## config.mk

```make
export PLATFORM = asap7
export DESIGN_NAME = sort_controller
export DESIGN_NICKNAME = d
export VERILOG_FILES = /design/src/rtl/sort_controller_pkg.sv /design/src/rtl/sort_controller_cmp.sv /design/src/rtl/sort_controller.sv
export SDC_FILE = /design/constraint.sdc
export NUM_CORES = 1
export LEC_CHECK = 0
export ABC_AREA = 1
export CORE_ASPECT_RATIO = 1.5
export CORE_MARGIN = 0.5
export CORE_UTILIZATION = 55
export CORNER = BC
export DETAILED_ROUTE_END_ITERATION = 7
export DONT_BUFFER_PORTS = 1
export GPL_TIMING_DRIVEN = 1
export PLACE_DENSITY = 0.73
export SYNTH_ARGS = -nofsm -noshare
export SYNTH_HDL_FRONTEND = slang
export SYNTH_SLANG_ARGS = --single-unit
```

## constraint.sdc

```tcl
# times in ps, capacitances in fF
create_clock -name clk -period 750 [get_ports clk]
set_clock_uncertainty 5 [all_clocks]
set_input_delay 187.5 -clock clk [delete_from_list [all_inputs] [get_ports clk]]
set_output_delay 187.5 -clock clk [all_outputs]
set_load 5 [all_outputs]
```

## src/rtl/sort_controller_pkg.sv

```systemverilog
// Shared types and constants for the sort controller and its comparator.
package sort_controller_pkg;

  localparam int DATA_W = 8;

  typedef enum logic [1:0] {
    ST_IDLE  = 2'd0,
    ST_LOAD  = 2'd1,
    ST_SORT  = 2'd2,
    ST_DRAIN = 2'd3
  } state_e;

endpackage

```

## src/rtl/sort_controller_cmp.sv

```systemverilog
// Unsigned magnitude comparator; the only comparison resource in the sorter.
module comparator_8bit
  import sort_controller_pkg::*;
(
  input  logic [DATA_W-1:0] a_i,
  input  logic [DATA_W-1:0] b_i,
  output logic              gt_o,
  output logic              lt_o,
  output logic              eq_o
);

  assign gt_o = (a_i > b_i);
  assign lt_o = (a_i < b_i);
  assign eq_o = (a_i == b_i);

endmodule

```

## src/rtl/sort_controller.sv

```systemverilog
// Load DEPTH bytes, bubble-sort them in place one compare per cycle, then drain
// them through a valid/ready port.
module sort_controller
  import sort_controller_pkg::*;
#(
  parameter int DEPTH = 4
) (
  input  logic              clk,
  input  logic              reset,
  input  logic              start,
  input  logic              descend,
  input  logic              in_valid,
  input  logic [DATA_W-1:0] in_data,
  output logic              in_ready,
  output logic              out_valid,
  output logic [DATA_W-1:0] out_data,
  input  logic              out_ready,
  output logic              busy,
  output logic              done
);

  localparam int IDX_W = (DEPTH > 1) ? $clog2(DEPTH) : 1;
  localparam logic [IDX_W-1:0] LAST_IDX = IDX_W'(DEPTH - 1);
  localparam logic [IDX_W-1:0] LAST_CMP = IDX_W'(DEPTH - 2);

  state_e            state_q;
  logic [IDX_W-1:0]  idx_q;
  logic [IDX_W-1:0]  pass_q;
  logic [IDX_W-1:0]  cmp_q;
  logic              descend_q;
  logic [DATA_W-1:0] elem_q [DEPTH];
  logic              in_ready_q;
  logic              out_valid_q;
  logic [DATA_W-1:0] out_data_q;
  logic              busy_q;
  logic              done_q;

  logic [IDX_W-1:0]  idx_nxt;
  logic [IDX_W-1:0]  cmp_nxt;
  logic [DATA_W-1:0] lhs_d;
  logic [DATA_W-1:0] rhs_d;
  logic              cmp_gt;
  logic              cmp_lt;
  logic              cmp_eq;
  logic              swap_d;

  assign idx_nxt = idx_q + IDX_W'(1);
  assign cmp_nxt = cmp_q + IDX_W'(1);
  assign lhs_d   = elem_q[cmp_q];
  assign rhs_d   = elem_q[cmp_nxt];

  comparator_8bit u_cmp (
    .a_i  (lhs_d),
    .b_i  (rhs_d),
    .gt_o (cmp_gt),
    .lt_o (cmp_lt),
    .eq_o (cmp_eq)
  );

  // Equal keys never swap, which keeps the sort stable.
  assign swap_d = !cmp_eq && (descend_q ? cmp_lt : cmp_gt);

  always_ff @(posedge clk) begin
    if (reset) begin
      state_q     <= ST_IDLE;
      idx_q       <= '0;
      pass_q      <= '0;
      cmp_q       <= '0;
      descend_q   <= 1'b0;
      in_ready_q  <= 1'b0;
      out_valid_q <= 1'b0;
      out_data_q  <= '0;
      busy_q      <= 1'b0;
      done_q      <= 1'b0;
      for (int i = 0; i < DEPTH; i++) begin
        elem_q[i] <= '0;
      end
    end else begin
      done_q <= 1'b0;
      case (state_q)
        ST_IDLE: begin
          if (start) begin
            descend_q  <= descend;
            idx_q      <= '0;
            in_ready_q <= 1'b1;
            busy_q     <= 1'b1;
            state_q    <= ST_LOAD;
          end
        end
        ST_LOAD: begin
          if (in_valid && in_ready_q) begin
            elem_q[idx_q] <= in_data;
            if (idx_q == LAST_IDX) begin
              idx_q      <= '0;
              pass_q     <= '0;
              cmp_q      <= '0;
              in_ready_q <= 1'b0;
              state_q    <= ST_SORT;
            end else begin
              idx_q <= idx_nxt;
            end
          end
        end
        ST_SORT: begin
          if (swap_d) begin
            elem_q[cmp_q]   <= rhs_d;
            elem_q[cmp_nxt] <= lhs_d;
          end
          if (cmp_q == LAST_CMP) begin
            cmp_q <= '0;
            if (pass_q == LAST_CMP) begin
              pass_q  <= '0;
              state_q <= ST_DRAIN;
            end else begin
              pass_q <= pass_q + IDX_W'(1);
            end
          end else begin
            cmp_q <= cmp_nxt;
          end
        end
        ST_DRAIN: begin
          // First DRAIN cycle registers element 0 after the last swap has landed.
          if (!out_valid_q) begin
            out_valid_q <= 1'b1;
            out_data_q  <= elem_q[idx_q];
          end else if (out_ready) begin
            if (idx_q == LAST_IDX) begin
              idx_q       <= '0;
              out_valid_q <= 1'b0;
              out_data_q  <= '0;
              busy_q      <= 1'b0;
              done_q      <= 1'b1;
              state_q     <= ST_IDLE;
            end else begin
              idx_q      <= idx_nxt;
              out_data_q <= elem_q[idx_nxt];
            end
          end
        end
        default: state_q <= ST_IDLE;
      endcase
    end
  end

  assign in_ready  = in_ready_q;
  assign out_valid = out_valid_q;
  assign out_data  = out_data_q;
  assign busy      = busy_q;
  assign done      = done_q;

endmodule

```

==> summary.md, run 1 <==
| Metric | Value |
|---|---|
| M2 WL | 572 um |
| Layout Area Growth over Synthesis | 2.60% |
| CP most frequent cell | NAND2x1 |
| Largest net degree at the start of global routing | 30 |
| R2R setup slack | 188 ps |
| DR WL/cell | 2.31 um |
| Worst slew pin tran | 190 ps |
| Post-synth top cells | NOR2x1 (115), NAND2x1 (86), INVx1 (82) |
| Worst-path clk slew | 16 ps |
| Max Slew Vio Count | 0 |
| DR top layer | M5 |
| Worst relative slew slack | 0.407 |
| Setup TNS | 0 ps |
| CP Max Fanout | 17 |
| Mapped Avg Cell Area | 0.114 um2 |
| GRT Overall Usage | 0.134 |
| Final HPWL DP | 1460 um |
| Clock sink total | 57 |
| Worst-Skew Late Latency | 47 ps |
| # diodes | 0 |
| Yosys cell types | 35 |
| Die ar. | 165 um2 |
| DRT antenna net count | 0 |
| Postcts setup bufs | 0 |
| IO buf count | 0 |
| Share of layout cells above drive strength 1 | 0.154 |
| Die Y | 15.5 um |
| Startpoint types | register |
| Initial Utilization | 0.562 |
| Syn Nets | 690 |
| Final nets | 673 |
| Synth area leader | DFFHQNx1 |
| Mapped cell area | 76.9 um2 |
| Critical Path RT | 783 ps |
| Worst min-delay path class | reg2reg |
| Clock Tree Buf Depth | 2 |
| RSZ-0062 raised after global routing | false |
| Endpoints failing hold | 0 |
| Max Cap Viol | 0 |
| Chip Width | 10.7 um |
| Share of synthesized flip-flops with an asynchronous set or reset | 0 |
| Critical path data arrival time | 594 ps |
| M4 WL | 138 um |
| Grt ovf | 0 |
| First-pass GRT wire length | 2700 um |
| Drt total wl | 1780 um |
| Run status | complete, no violations |
| Final setup viols | 0 |
| Worst path slowest cell | DFFHQNx1 |
| Critical Path End Type | register |
| Reg2reg path depth | 18 |
| Period utilization | 0.749 |
| Residual DRC count | 0 |
| Min Tclk post-route | 562 ps |
| Depth of the CTS H-tree | 3 |
| Post-CTS Hold Fix Bufs | 0 |
| Yosys top cell area share | 0.216 |
| Power per cell area | 7240 mW/mm2 |
| DR pass1 iterations | 4 |
| Via count of the routed design | 5,613 |
| Yosys warns | 1 |
| Number of global-route vias before repair | 5,098 |
| Post-Synthesis Cells | 676 |
| Top FF cell, synth | DFFHQNx1 |
| CTS tree | done |
| Root buf cell | BUFx4 |
| Hold depth | 1 |
| M3 WL | 1030 um |
| Vias per std cell | 7.29 |
| Most frequent cell after synthesis | NOR2x1 |
| Gp weighted congestion | 0.600 |
| VDD IR-drop max | 2.13 mV |
| Synth area leaders | DFFHQNx1 (22%), NOR2x1 (13%), NAND2x1 (9.8%) |
| Core Area | 137 um2 |
| Row Count | 53 |
| CP Class | reg2reg |
| Worst Slack Setup Final | 188 ps |
| Ports | 26 |
| Fmax | 1780 MHz |
| Crit-path cells | INVx4, NOR2x1, AOI22x1, NAND2x1, NAND2x1, NAND2x1, NOR2x1, NAND2x1, OAI21x1, NAND2x1, AOI21x1, BUFx3, AOI21x1, INVx1, NOR2x2, NOR2x2, NAND2x1, NAND2x1 |
| Setup WS pre-CTS | 197 ps |
| Cts repair resizes | 0 |
| Iteration-0 DRC count of the detailed router | 162 |
| Seq/Total Area, Yosys | 0.216 |
| Crit-path max cell delay | 108 ps |
| Pleak | 0.0510 uW |
| Yosys reg bits | 57 |
| CTS Buf Count | 9 |
[routing by layer]
metal / up-vias / global-route usage
M7: - / 0
M6: 0 / 0
M5: 0 / 0.0311
M4: 23 / 0.0255
M3: 311 / 0.315
M2: 3104 / 0.267
M1: 2175 / -
[registers in the layout, summed over array words and instances, names as in the netlist, 2 cells and up, named ones only]
| signal | count |
|---|---|
| elem_q | 32 |
| out_data | 8 |
| cmp_q | 2 |
| idx_q | 2 |
| pass_q | 2 |
| state_q | 2 |
[final timing paths]
check,startpoint,end
max,cmp_q[1],elem_q[2][7]
min,out_data[6],out_data[6]
max reg2reg,cmp_q[1],elem_q[2][7]
min reg2reg,out_data[6],out_data[6]
[layout make-up]
class	instances	area, um2
clock buffer	13	1.74
clock inverter	3	0.219
fill	750	57.9
inverter	91	4.30
multi-input combinational	498	52.7
sequential	57	16.6
tap	106	3.09
timing repair buffer	2	0.175
[power by group]
group	total, uW	leakage (uW)	switching [uW]	internal (uW)
combinational	278	0.0401	177	101
sequential	185	0.00931	42.0	143
clock	108	0.00160	47.2	60.5
total	571	0.0510	267	304
[critical path, delay by kind of cell, from the launching register on]
kind	cells	cell delay (ps)
flops	1	108
buf+inv	3	107
simple gates	11	204
compound gates	4	115
[through the flow]
stage	utilization	instance area (um2)	total power [uW]	cells	hold slack, ps
3_5_place_dp	0.562	76.9	465	754	35.0
2_1_floorplan	-	76.9	451	676	34.1
3_3_place_gp	0.562	76.9	462	754	35.1
5_1_grt	0.576	78.8	586	770	37.3
4_1_cts	0.576	78.8	569	770	35.6
6_report	0.576	78.8	571	770	35.1
[cell usage in the layout (no fill, tap or decap), types with 4 or more instances in the layout]
cell	synthesis	final
NAND2x1	86	86
AO22x1	8	8
AO21x1	33	33
OA211x2	4	4
DFFHQNx1	57	57
OAI21x1	37	37
NAND2x2	7	7
NOR2x2	12	12
BUFx4	0	9
AND2x2	19	19
AOI22x1	8	8
NOR2x1	115	115
NOR3x1	12	12
OA21x2	26	26
AO221x1	6	6
INVx1	82	82
NAND3x1	19	19
XOR2x2	5	5
INVx3	1	4
AOI21x1	53	53
OAI22x1	7	7
AND3x1	31	31
[logic make-up after synthesis]
family,Yosys count,share of synthesized area
simple gates,302,0.388
compound gates,188,0.281
buf+inv,121,0.0979
flops,57,0.216
xor+xnor,8,0.0169
Power figures use the tool's default switching activity.
==> run 2, diff against run 1 <==
Settings changed: ABC_AREA 1 to 0, PLACE_DENSITY 0.73 to 0.76.
Clock period 750 ps to 480 ps, I/O delays scaled along.
==> summary.md, run 2 <==
| Metric | Value |
|---|---|
| Power per cell area | 5800 mW/mm2 (was 7240 mW/mm2) |
| Post-CTS Hold Fix Bufs | 0 (unchanged) |
| Setup TNS | 0 ps (unchanged) |
| Share of layout cells above drive strength 1 | 0.371 (was 0.154) |
| Overall power | 389 uW (was 571 uW) |
| Grt ovf | 0 (unchanged) |
| IO buf count | 0 (unchanged) |
| Final setup viols | 0 (unchanged) |
| Vias per std cell | 8.55 (was 7.29) |
| Critical Path End Type | register (unchanged) |
| Synth area leader | DFFHQNx1 (unchanged) |
| Initial Utilization | 0.567 (was 0.562) |
| Finished Cell Area | 67.1 um2 (was 78.8 um2) |
| M2 WL | 487 um (was 572 um) |
| RSZ-0062 raised after global routing | false (unchanged) |
| Ports | 26 (unchanged) |
| Placed inst area | 65.2 um2 (was 76.9 um2) |
| Placed cell count | 589 (was 754) |
| M3 WL | 866 um (was 1030 um) |
| Postcts setup bufs | 0 (unchanged) |
| Final HPWL DP | 1230 um (was 1460 um) |
| Residual DRC count | 0 (unchanged) |
| CP Max Fanout | 16 (was 17) |
| DR pass1 iterations | 4 (unchanged) |
| Most frequent cells in the layout | INVx1 (60), DFFHQNx1 (57), OA211x2 (54), NAND2x1 (53), AO21x1 (35) (was NOR2x1 (115), NAND2x1 (86), INVx1 (82), DFFHQNx1 (57), AOI21x1 (53)) |
| Most frequent cell after synthesis | INVx1 (was NOR2x1) |
| Crit-path max cell delay | 75 ps (was 108 ps) |
| Post-Synthesis Cells | 518 (was 676) |
| Top FF cell, synth | DFFHQNx1 (unchanged) |
| CTS tree | done (unchanged) |
| Largest net degree at the start of global routing | 33 (was 30) |
| Biggest register | elem_q (unchanged) |
| VDD IR-drop max | 1.80 mV (was 2.13 mV) |
| Number of global-route vias before repair | 4,586 (was 5,098) |
| Iteration-0 DRC count of the detailed router | 207 (was 162) |
| Gp weighted congestion | 0.604 (was 0.600) |
| Worst relative slew slack | 0.544 (was 0.407) |
| M4 WL | 192 um (was 138 um) |
| Final nets | 518 (was 673) |
| Post-synth top cells | INVx1 (60), DFFHQNx1 (57), OA211x2 (54) (was NOR2x1 (115), NAND2x1 (86), INVx1 (82)) |
| Yosys cell types | 34 (was 35) |
| Root buf cell | BUFx4 (unchanged) |
| Fmax | 2320 MHz (was 1780 MHz) |
| Worst path slowest cell | DFFHQNx1 (unchanged) |
| Die Y | 14.2 um (was 15.5 um) |
| # diodes | 0 (unchanged) |
| Max Slew Vio Count | 0 (unchanged) |
| Row Count | 48 (was 53) |
| Max reg flops | 32 (unchanged) |
| Leading cell type in the layout, fill and taps excluded | INVx1 (was NOR2x1) |
| Synth area leaders | DFFHQNx1 (26%), OA211x2 (9.8%), NAND2x1 (7.2%) (was DFFHQNx1 (22%), NOR2x1 (13%), NAND2x1 (9.8%)) |
| Worst slew pin tran | 146 ps (was 190 ps) |
| Mapped Avg Cell Area | 0.124 um2 (was 0.114 um2) |
| DR WL/cell | 2.70 um (was 2.31 um) |
| Buf/Inv on CP | 1 (was 3) |
| Min Tclk post-route | 431 ps (was 562 ps) |
| Depth of the CTS H-tree | 3 (unchanged) |
| Yosys top cell area share | 0.258 (was 0.216) |
| CTS Buf Count | 9 (unchanged) |
| Layout Area Growth over Synthesis | 4.28% (was 2.60%) |
| Run status | complete, no violations (unchanged) |
| Critical Path RT | 513 ps (was 783 ps) |
| Chip Width | 9.83 um (was 10.7 um) |
| Syn Nets | 532 (was 690) |
| Core Area | 113 um2 (was 137 um2) |
| Crit-path cells | INVx3, AOI211x1, OR4x1, AO211x2, OR3x1, OA211x2, OA211x2, AO32x1, AOI211x1, AO221x1 (was INVx4, NOR2x1, AOI22x1, NAND2x1, NAND2x1, NAND2x1, NOR2x1, NAND2x1, OAI21x1, NAND2x1, AOI21x1, BUFx3, AOI21x1, INVx1, NOR2x2, NOR2x2, NAND2x1, NAND2x1) |
| Worst-path clk slew | 15 ps (was 16 ps) |
| Yosys reg bits | 57 (unchanged) |
| Endpoints failing hold | 0 (unchanged) |
| Startpoint types | register (unchanged) |
| Fillers | 578 (was 750) |
| Family with the most delay on the worst path | compound AO/OA/AOI/OAI gates (was simple AND/OR/NAND/NOR gates) |
| Cts repair resizes | 0 (unchanged) |
| First-pass GRT wire length | 2420 um (was 2700 um) |
| Via count of the routed design | 5,175 (was 5,613) |
| Non-filler cells, final | 605 (was 770) |
| CP Class | reg2reg (unchanged) |
| Mapped cell area | 64.3 um2 (was 76.9 um2) |
| DRT antenna net count | 0 (unchanged) |
| Max Cap Viol | 0 (unchanged) |
| Pleak | 0.0467 uW (was 0.0510 uW) |
| Drt total wl | 1640 um (was 1780 um) |
| Clock sink total | 57 (unchanged) |
| Hold_ws | 31.0 ps (was 35.1 ps) |
| Period utilization | 0.897 (was 0.749) |
| Clock Tree Buf Depth | 2 (unchanged) |
| Worst-Skew Late Latency | 47 ps (about the same) |
| Die ar. | 140 um2 (was 165 um2) |
| Share of synthesized flip-flops with an asynchronous set or reset | 0 (unchanged) |
| Worst min-delay path class | reg2reg (unchanged) |
| Seq/Total Area, Yosys | 0.258 (was 0.216) |
| GRT Overall Usage | 0.144 (was 0.134) |
| Critical path data arrival time | 464 ps (was 594 ps) |
| Yosys warns | 1 (unchanged) |
## run 2: changes by cell type after synthesis, moves of 21 or more
cell and change:
AND3x1 -21, AO32x1 +25, AOI21x1 -48, INVx1 -22, NAND2x1 -33, NOR2x1 -104, OA211x2 +50, OAI21x1 -35
OR3x1 +23
## run 2: logic make-up after synthesis
| family | Yosys count | share of synthesized area |
|---|---|---|
| AOI/OAI and AO/OA | 203 | 0.423 |
| xor gates and xnor gates | 2 | 0.00499 |
| adders and majority gates | 5 | 0.0102 |
| buffers and inverters | 94 | 0.0825 |
| DFF | 57 | 0.258 |
| and+or+nand+nor | 157 | 0.221 |
## run 2: path summary, 6_finish.rpt
path                  from            to  slack (ps)  depth (start not counted)
setup reg to reg  register  elem_q[2][5]          49                         10
hold / removal        busy          busy          31                          1
hold reg to reg       busy          busy          31                          1
setup / recovery  register  elem_q[2][5]          49                         10
## run 2: stage by stage
step           setup WS (ps)   util
2_1_floorplan            138      -
3_3_place_gp            63.0  0.575
3_5_place_dp            61.7  0.575
4_1_cts                 63.7  0.592
5_1_grt                 48.3  0.592
6_report                49.3  0.592
## run 2: report_power, final
part,switching (uW),internal (uW),leakage [uW]
combinational,18.4,16.2,0.0358
sequential,7.98,183,0.00937
clock,68.7,94.9,0.00153
total,95.1,294,0.0467
## run 2: metal layers
layer | vias to the layer above | share of wire | GRT usage
M7 | - | 0 | 0
M6 | 0 | 0 | 0
M5 | 0 | 0.054 | 0.0594
M4 | 84 | 0.12 | 0.0299
M3 | 476 | 0.53 | 0.329
M2 | 2719 | 0.30 | 0.275
M1 | 1896 | - | -
## run 2: cell type report
| type | instances | area (um2) | share of cell area |
|---|---|---|---|
| clock buffers | 16 | 1.92 | 0.0287 |
| multi-input cells | 367 | 42.4 | 0.632 |
| well taps | 96 | 2.80 | 0.0417 |
| flip-flops and latches | 57 | 16.6 | 0.248 |
| repair buffers | 6 | 0.525 | 0.00782 |
| inverters | 63 | 2.81 | 0.0419 |
==> run 3, diff against run 2 <==
Settings changed: CTS_BUF_LIST set to BUFx8_ASAP7_75t_R, REMOVE_ABC_BUFFERS set to 1.
==> summary.md, run 3 (synthesis gave the netlist of run 2 again) <==
| Metric | Value |
|---|---|
| CP most frequent cell | AO211x2 |
| Largest net degree at the start of global routing | 51 (was 33) |
| Crit-path max cell delay | 50 ps (was 75 ps) |
| Max Cap Viol | 0 (unchanged) |
| Row Count | 48 (unchanged) |
| Final setup viols | 0 (unchanged) |
| Setup WS pre-CTS | 73.9 ps (was 61.7 ps) |
| Clock sink total | 57 (unchanged) |
| Leading cell type in the layout, fill and taps excluded | INVx1 (unchanged) |
| Critical Path End Type | register (unchanged) |
| DR WL/cell | 2.72 um (was 2.70 um) |
| Min Tclk post-route | 418 ps (was 431 ps) |
| Power per cell area | 6090 mW/mm2 (was 5800 mW/mm2) |
| CP Class | reg2reg (unchanged) |
| Cts repair resizes | 0 (unchanged) |
| Depth of the CTS H-tree | 3 (unchanged) |
| Final HPWL DP | 1180 um (was 1230 um) |
| Worst slew pin tran | 141 ps (was 146 ps) |
| Worst r2r src | cmp_q[1] |
| Initial Utilization | 0.567 (unchanged) |
| Run status | complete, no violations (unchanged) |
| Chip Width | 9.83 um (unchanged) |
| CTS tree | done (unchanged) |
| Residual DRC count | 0 (unchanged) |
| Biggest register | elem_q (unchanged) |
| DR pass1 iterations | 4 (unchanged) |
| Vias per std cell | 8.60 (was 8.55) |
| Crit-path cells | BUFx6f, INVx2, AO211x2, AO211x2, MAJx2, AND4x1, OA31x2, OA211x2, AO32x1, NOR3x1, AO222x2 (was INVx3, AOI211x1, OR4x1, AO211x2, OR3x1, OA211x2, OA211x2, AO32x1, AOI211x1, AO221x1) |
| GRT Overall Usage | 0.143 (was 0.144) |
| Worst Slack Setup Final | 61.9 ps (was 49.3 ps) |
| Pleak | 0.0471 uW (was 0.0467 uW) |
| Critical path data arrival time | 451 ps (was 464 ps) |
| Fillers | 587 (was 578) |
| Postcts setup bufs | 0 (unchanged) |
| Flop pwr share | 0.467 (was 0.490) |
| Worst-path clk slew | 11 ps (was 15 ps) |
| Number of global-route vias before repair | 4,549 (was 4,586) |
| Most frequent cells in the layout | INVx1 (60), DFFHQNx1 (57), OA211x2 (54), NAND2x1 (53), AO21x1 (35) (unchanged) |
| Post-CTS Hold Fix Bufs | 0 (unchanged) |
| P_sw | 103 uW (was 95.1 uW) |
| Startpoint types | register (unchanged) |
| Worst path slowest cell | AO32x1 (was DFFHQNx1) |
| Max reg flops | 32 (unchanged) |
| Final nets | 517 (was 518) |
| Share of layout cells above drive strength 1 | 0.370 (was 0.371) |
| RSZ-0062 raised after global routing | false (unchanged) |
| Hold path startpoint | busy (unchanged) |
| # diodes | 0 (unchanged) |
| Buf/Inv on CP | 2 (was 1) |
| Die Y | 14.2 um (unchanged) |
| Clock Power Share | 0.448 (was 0.421) |
| Critical Path RT | 513 ps (about the same) |
| Non-filler cells, final | 604 (was 605) |
| DRT antenna net count | 0 (unchanged) |
| First-pass GRT wire length | 2450 um (was 2420 um) |
| Area of the multi-input gates | 42.4 um2 (unchanged) |
| Logic pwr share | 0.085 (was 0.089) |
| Root buf cell | BUFx8 (was BUFx4) |
| Die ar. | 140 um2 (unchanged) |
| Max Slew Vio Count | 0 (unchanged) |
| Worst-Skew Late Latency | 41 ps (was 47 ps) |
| Via count of the routed design | 5,194 (was 5,175) |
| Setup TNS | 0 ps (unchanged) |
| Drt total wl | 1650 um (was 1640 um) |
| CP Launch Point | cmp_q[1] |
| Core Area | 113 um2 (unchanged) |
| Clock Tree Buf Depth | 2 (unchanged) |
| Placed cell count | 588 (was 589) |
| CP Max Fanout | 50 (was 16) |
| Worst min-delay path class | reg2reg (unchanged) |
| IO buf count | 0 (unchanged) |
| Endpoints failing hold | 0 (unchanged) |
| Iteration-0 DRC count of the detailed router | 186 (was 207) |
| VDD IR-drop max | 2.98 mV (was 1.80 mV) |
| Sequential cell area | 16.6 um2 (unchanged) |
| Fmax | 2390 MHz (was 2320 MHz) |
| Sw Share | 0.251 (was 0.244) |
| CTS Buf Count | 9 (unchanged) |
| Ports | 26 (unchanged) |
| Period utilization | 0.871 (was 0.897) |
| Family with the most delay on the worst path | compound AO/OA/AOI/OAI gates (unchanged) |
| Hold_ws | 31.1 ps (was 31.0 ps) |
| Worst relative slew slack | 0.559 (was 0.544) |
| Grt ovf | 0 (unchanged) |
| Gp weighted congestion | 0.574 (was 0.604) |
| Layout Area Growth over Synthesis | 4.78% (was 4.28%) |
| Final core occ | 0.595 (was 0.592) |
| Cell Int Power | 307 uW (was 294 uW) |
run 3: changes by cell type in the layout (fill, tap and decap cells not counted):
cell / before / now
BUFx12: 2 / 0
BUFx2: 1 / 0
BUFx3: 6 / 4
BUFx4: 9 / 0
BUFx4f: 4 / 0
BUFx6f: 0 / 1
BUFx8: 0 / 11
INVx2: 2 / 4
INVx3: 1 / 3
INVx4: 0 / 1
run 3: power by group through the flow:
stage / logic (uW) / registers, uW / clock network, uW
5_1_grt: 35.9 / 192 / 190
4_1_cts: 34.4 / 191 / 183
6_report: 35.0 / 191 / 184
2_1_floorplan: 29.6 / 195 / 0
3_3_place_gp: 34.0 / 197 / 0
3_5_place_dp: 34.3 / 197 / 0
run 3: final cells by class:
class                           instances  area share
Clock buffer                           11      0.0286
Clock inverter                          5     0.00519
Inverter                               63      0.0417
Multi-Input combinational cell        367       0.629
Sequential cell                        57       0.247
Tap cell                               96      0.0415
Timing Repair Buffer                    5     0.00735
run 3: path summary, 6_finish.rpt:
kind	cells past startpoint	slack [ps]	endpoint
max reg2reg	11	62	elem_q[0][5]
min reg2reg	1	31	busy
max	11	62	elem_q[0][5]
min	1	31	busy
run 3: metrics by stage:
stage	cell area, um2	total power, uW
final	67.4	410
after global routing	67.4	417
after CTS	67.4	409
after detailed placement	65.1	231
after global placement	65.1	231
after floorplan	61.8	225
run 3: metal layers:
layer	vias to the layer above	routed length (um)	part of all wire	track usage
M7	-	0	0	0
M6	0	3	0.0018	0
M5	2	34	0.021	0.0308
M1	1894	-	-	-
M4	47	207	0.13	0.0362
M2	2778	506	0.31	0.293
M3	473	893	0.54	0.327
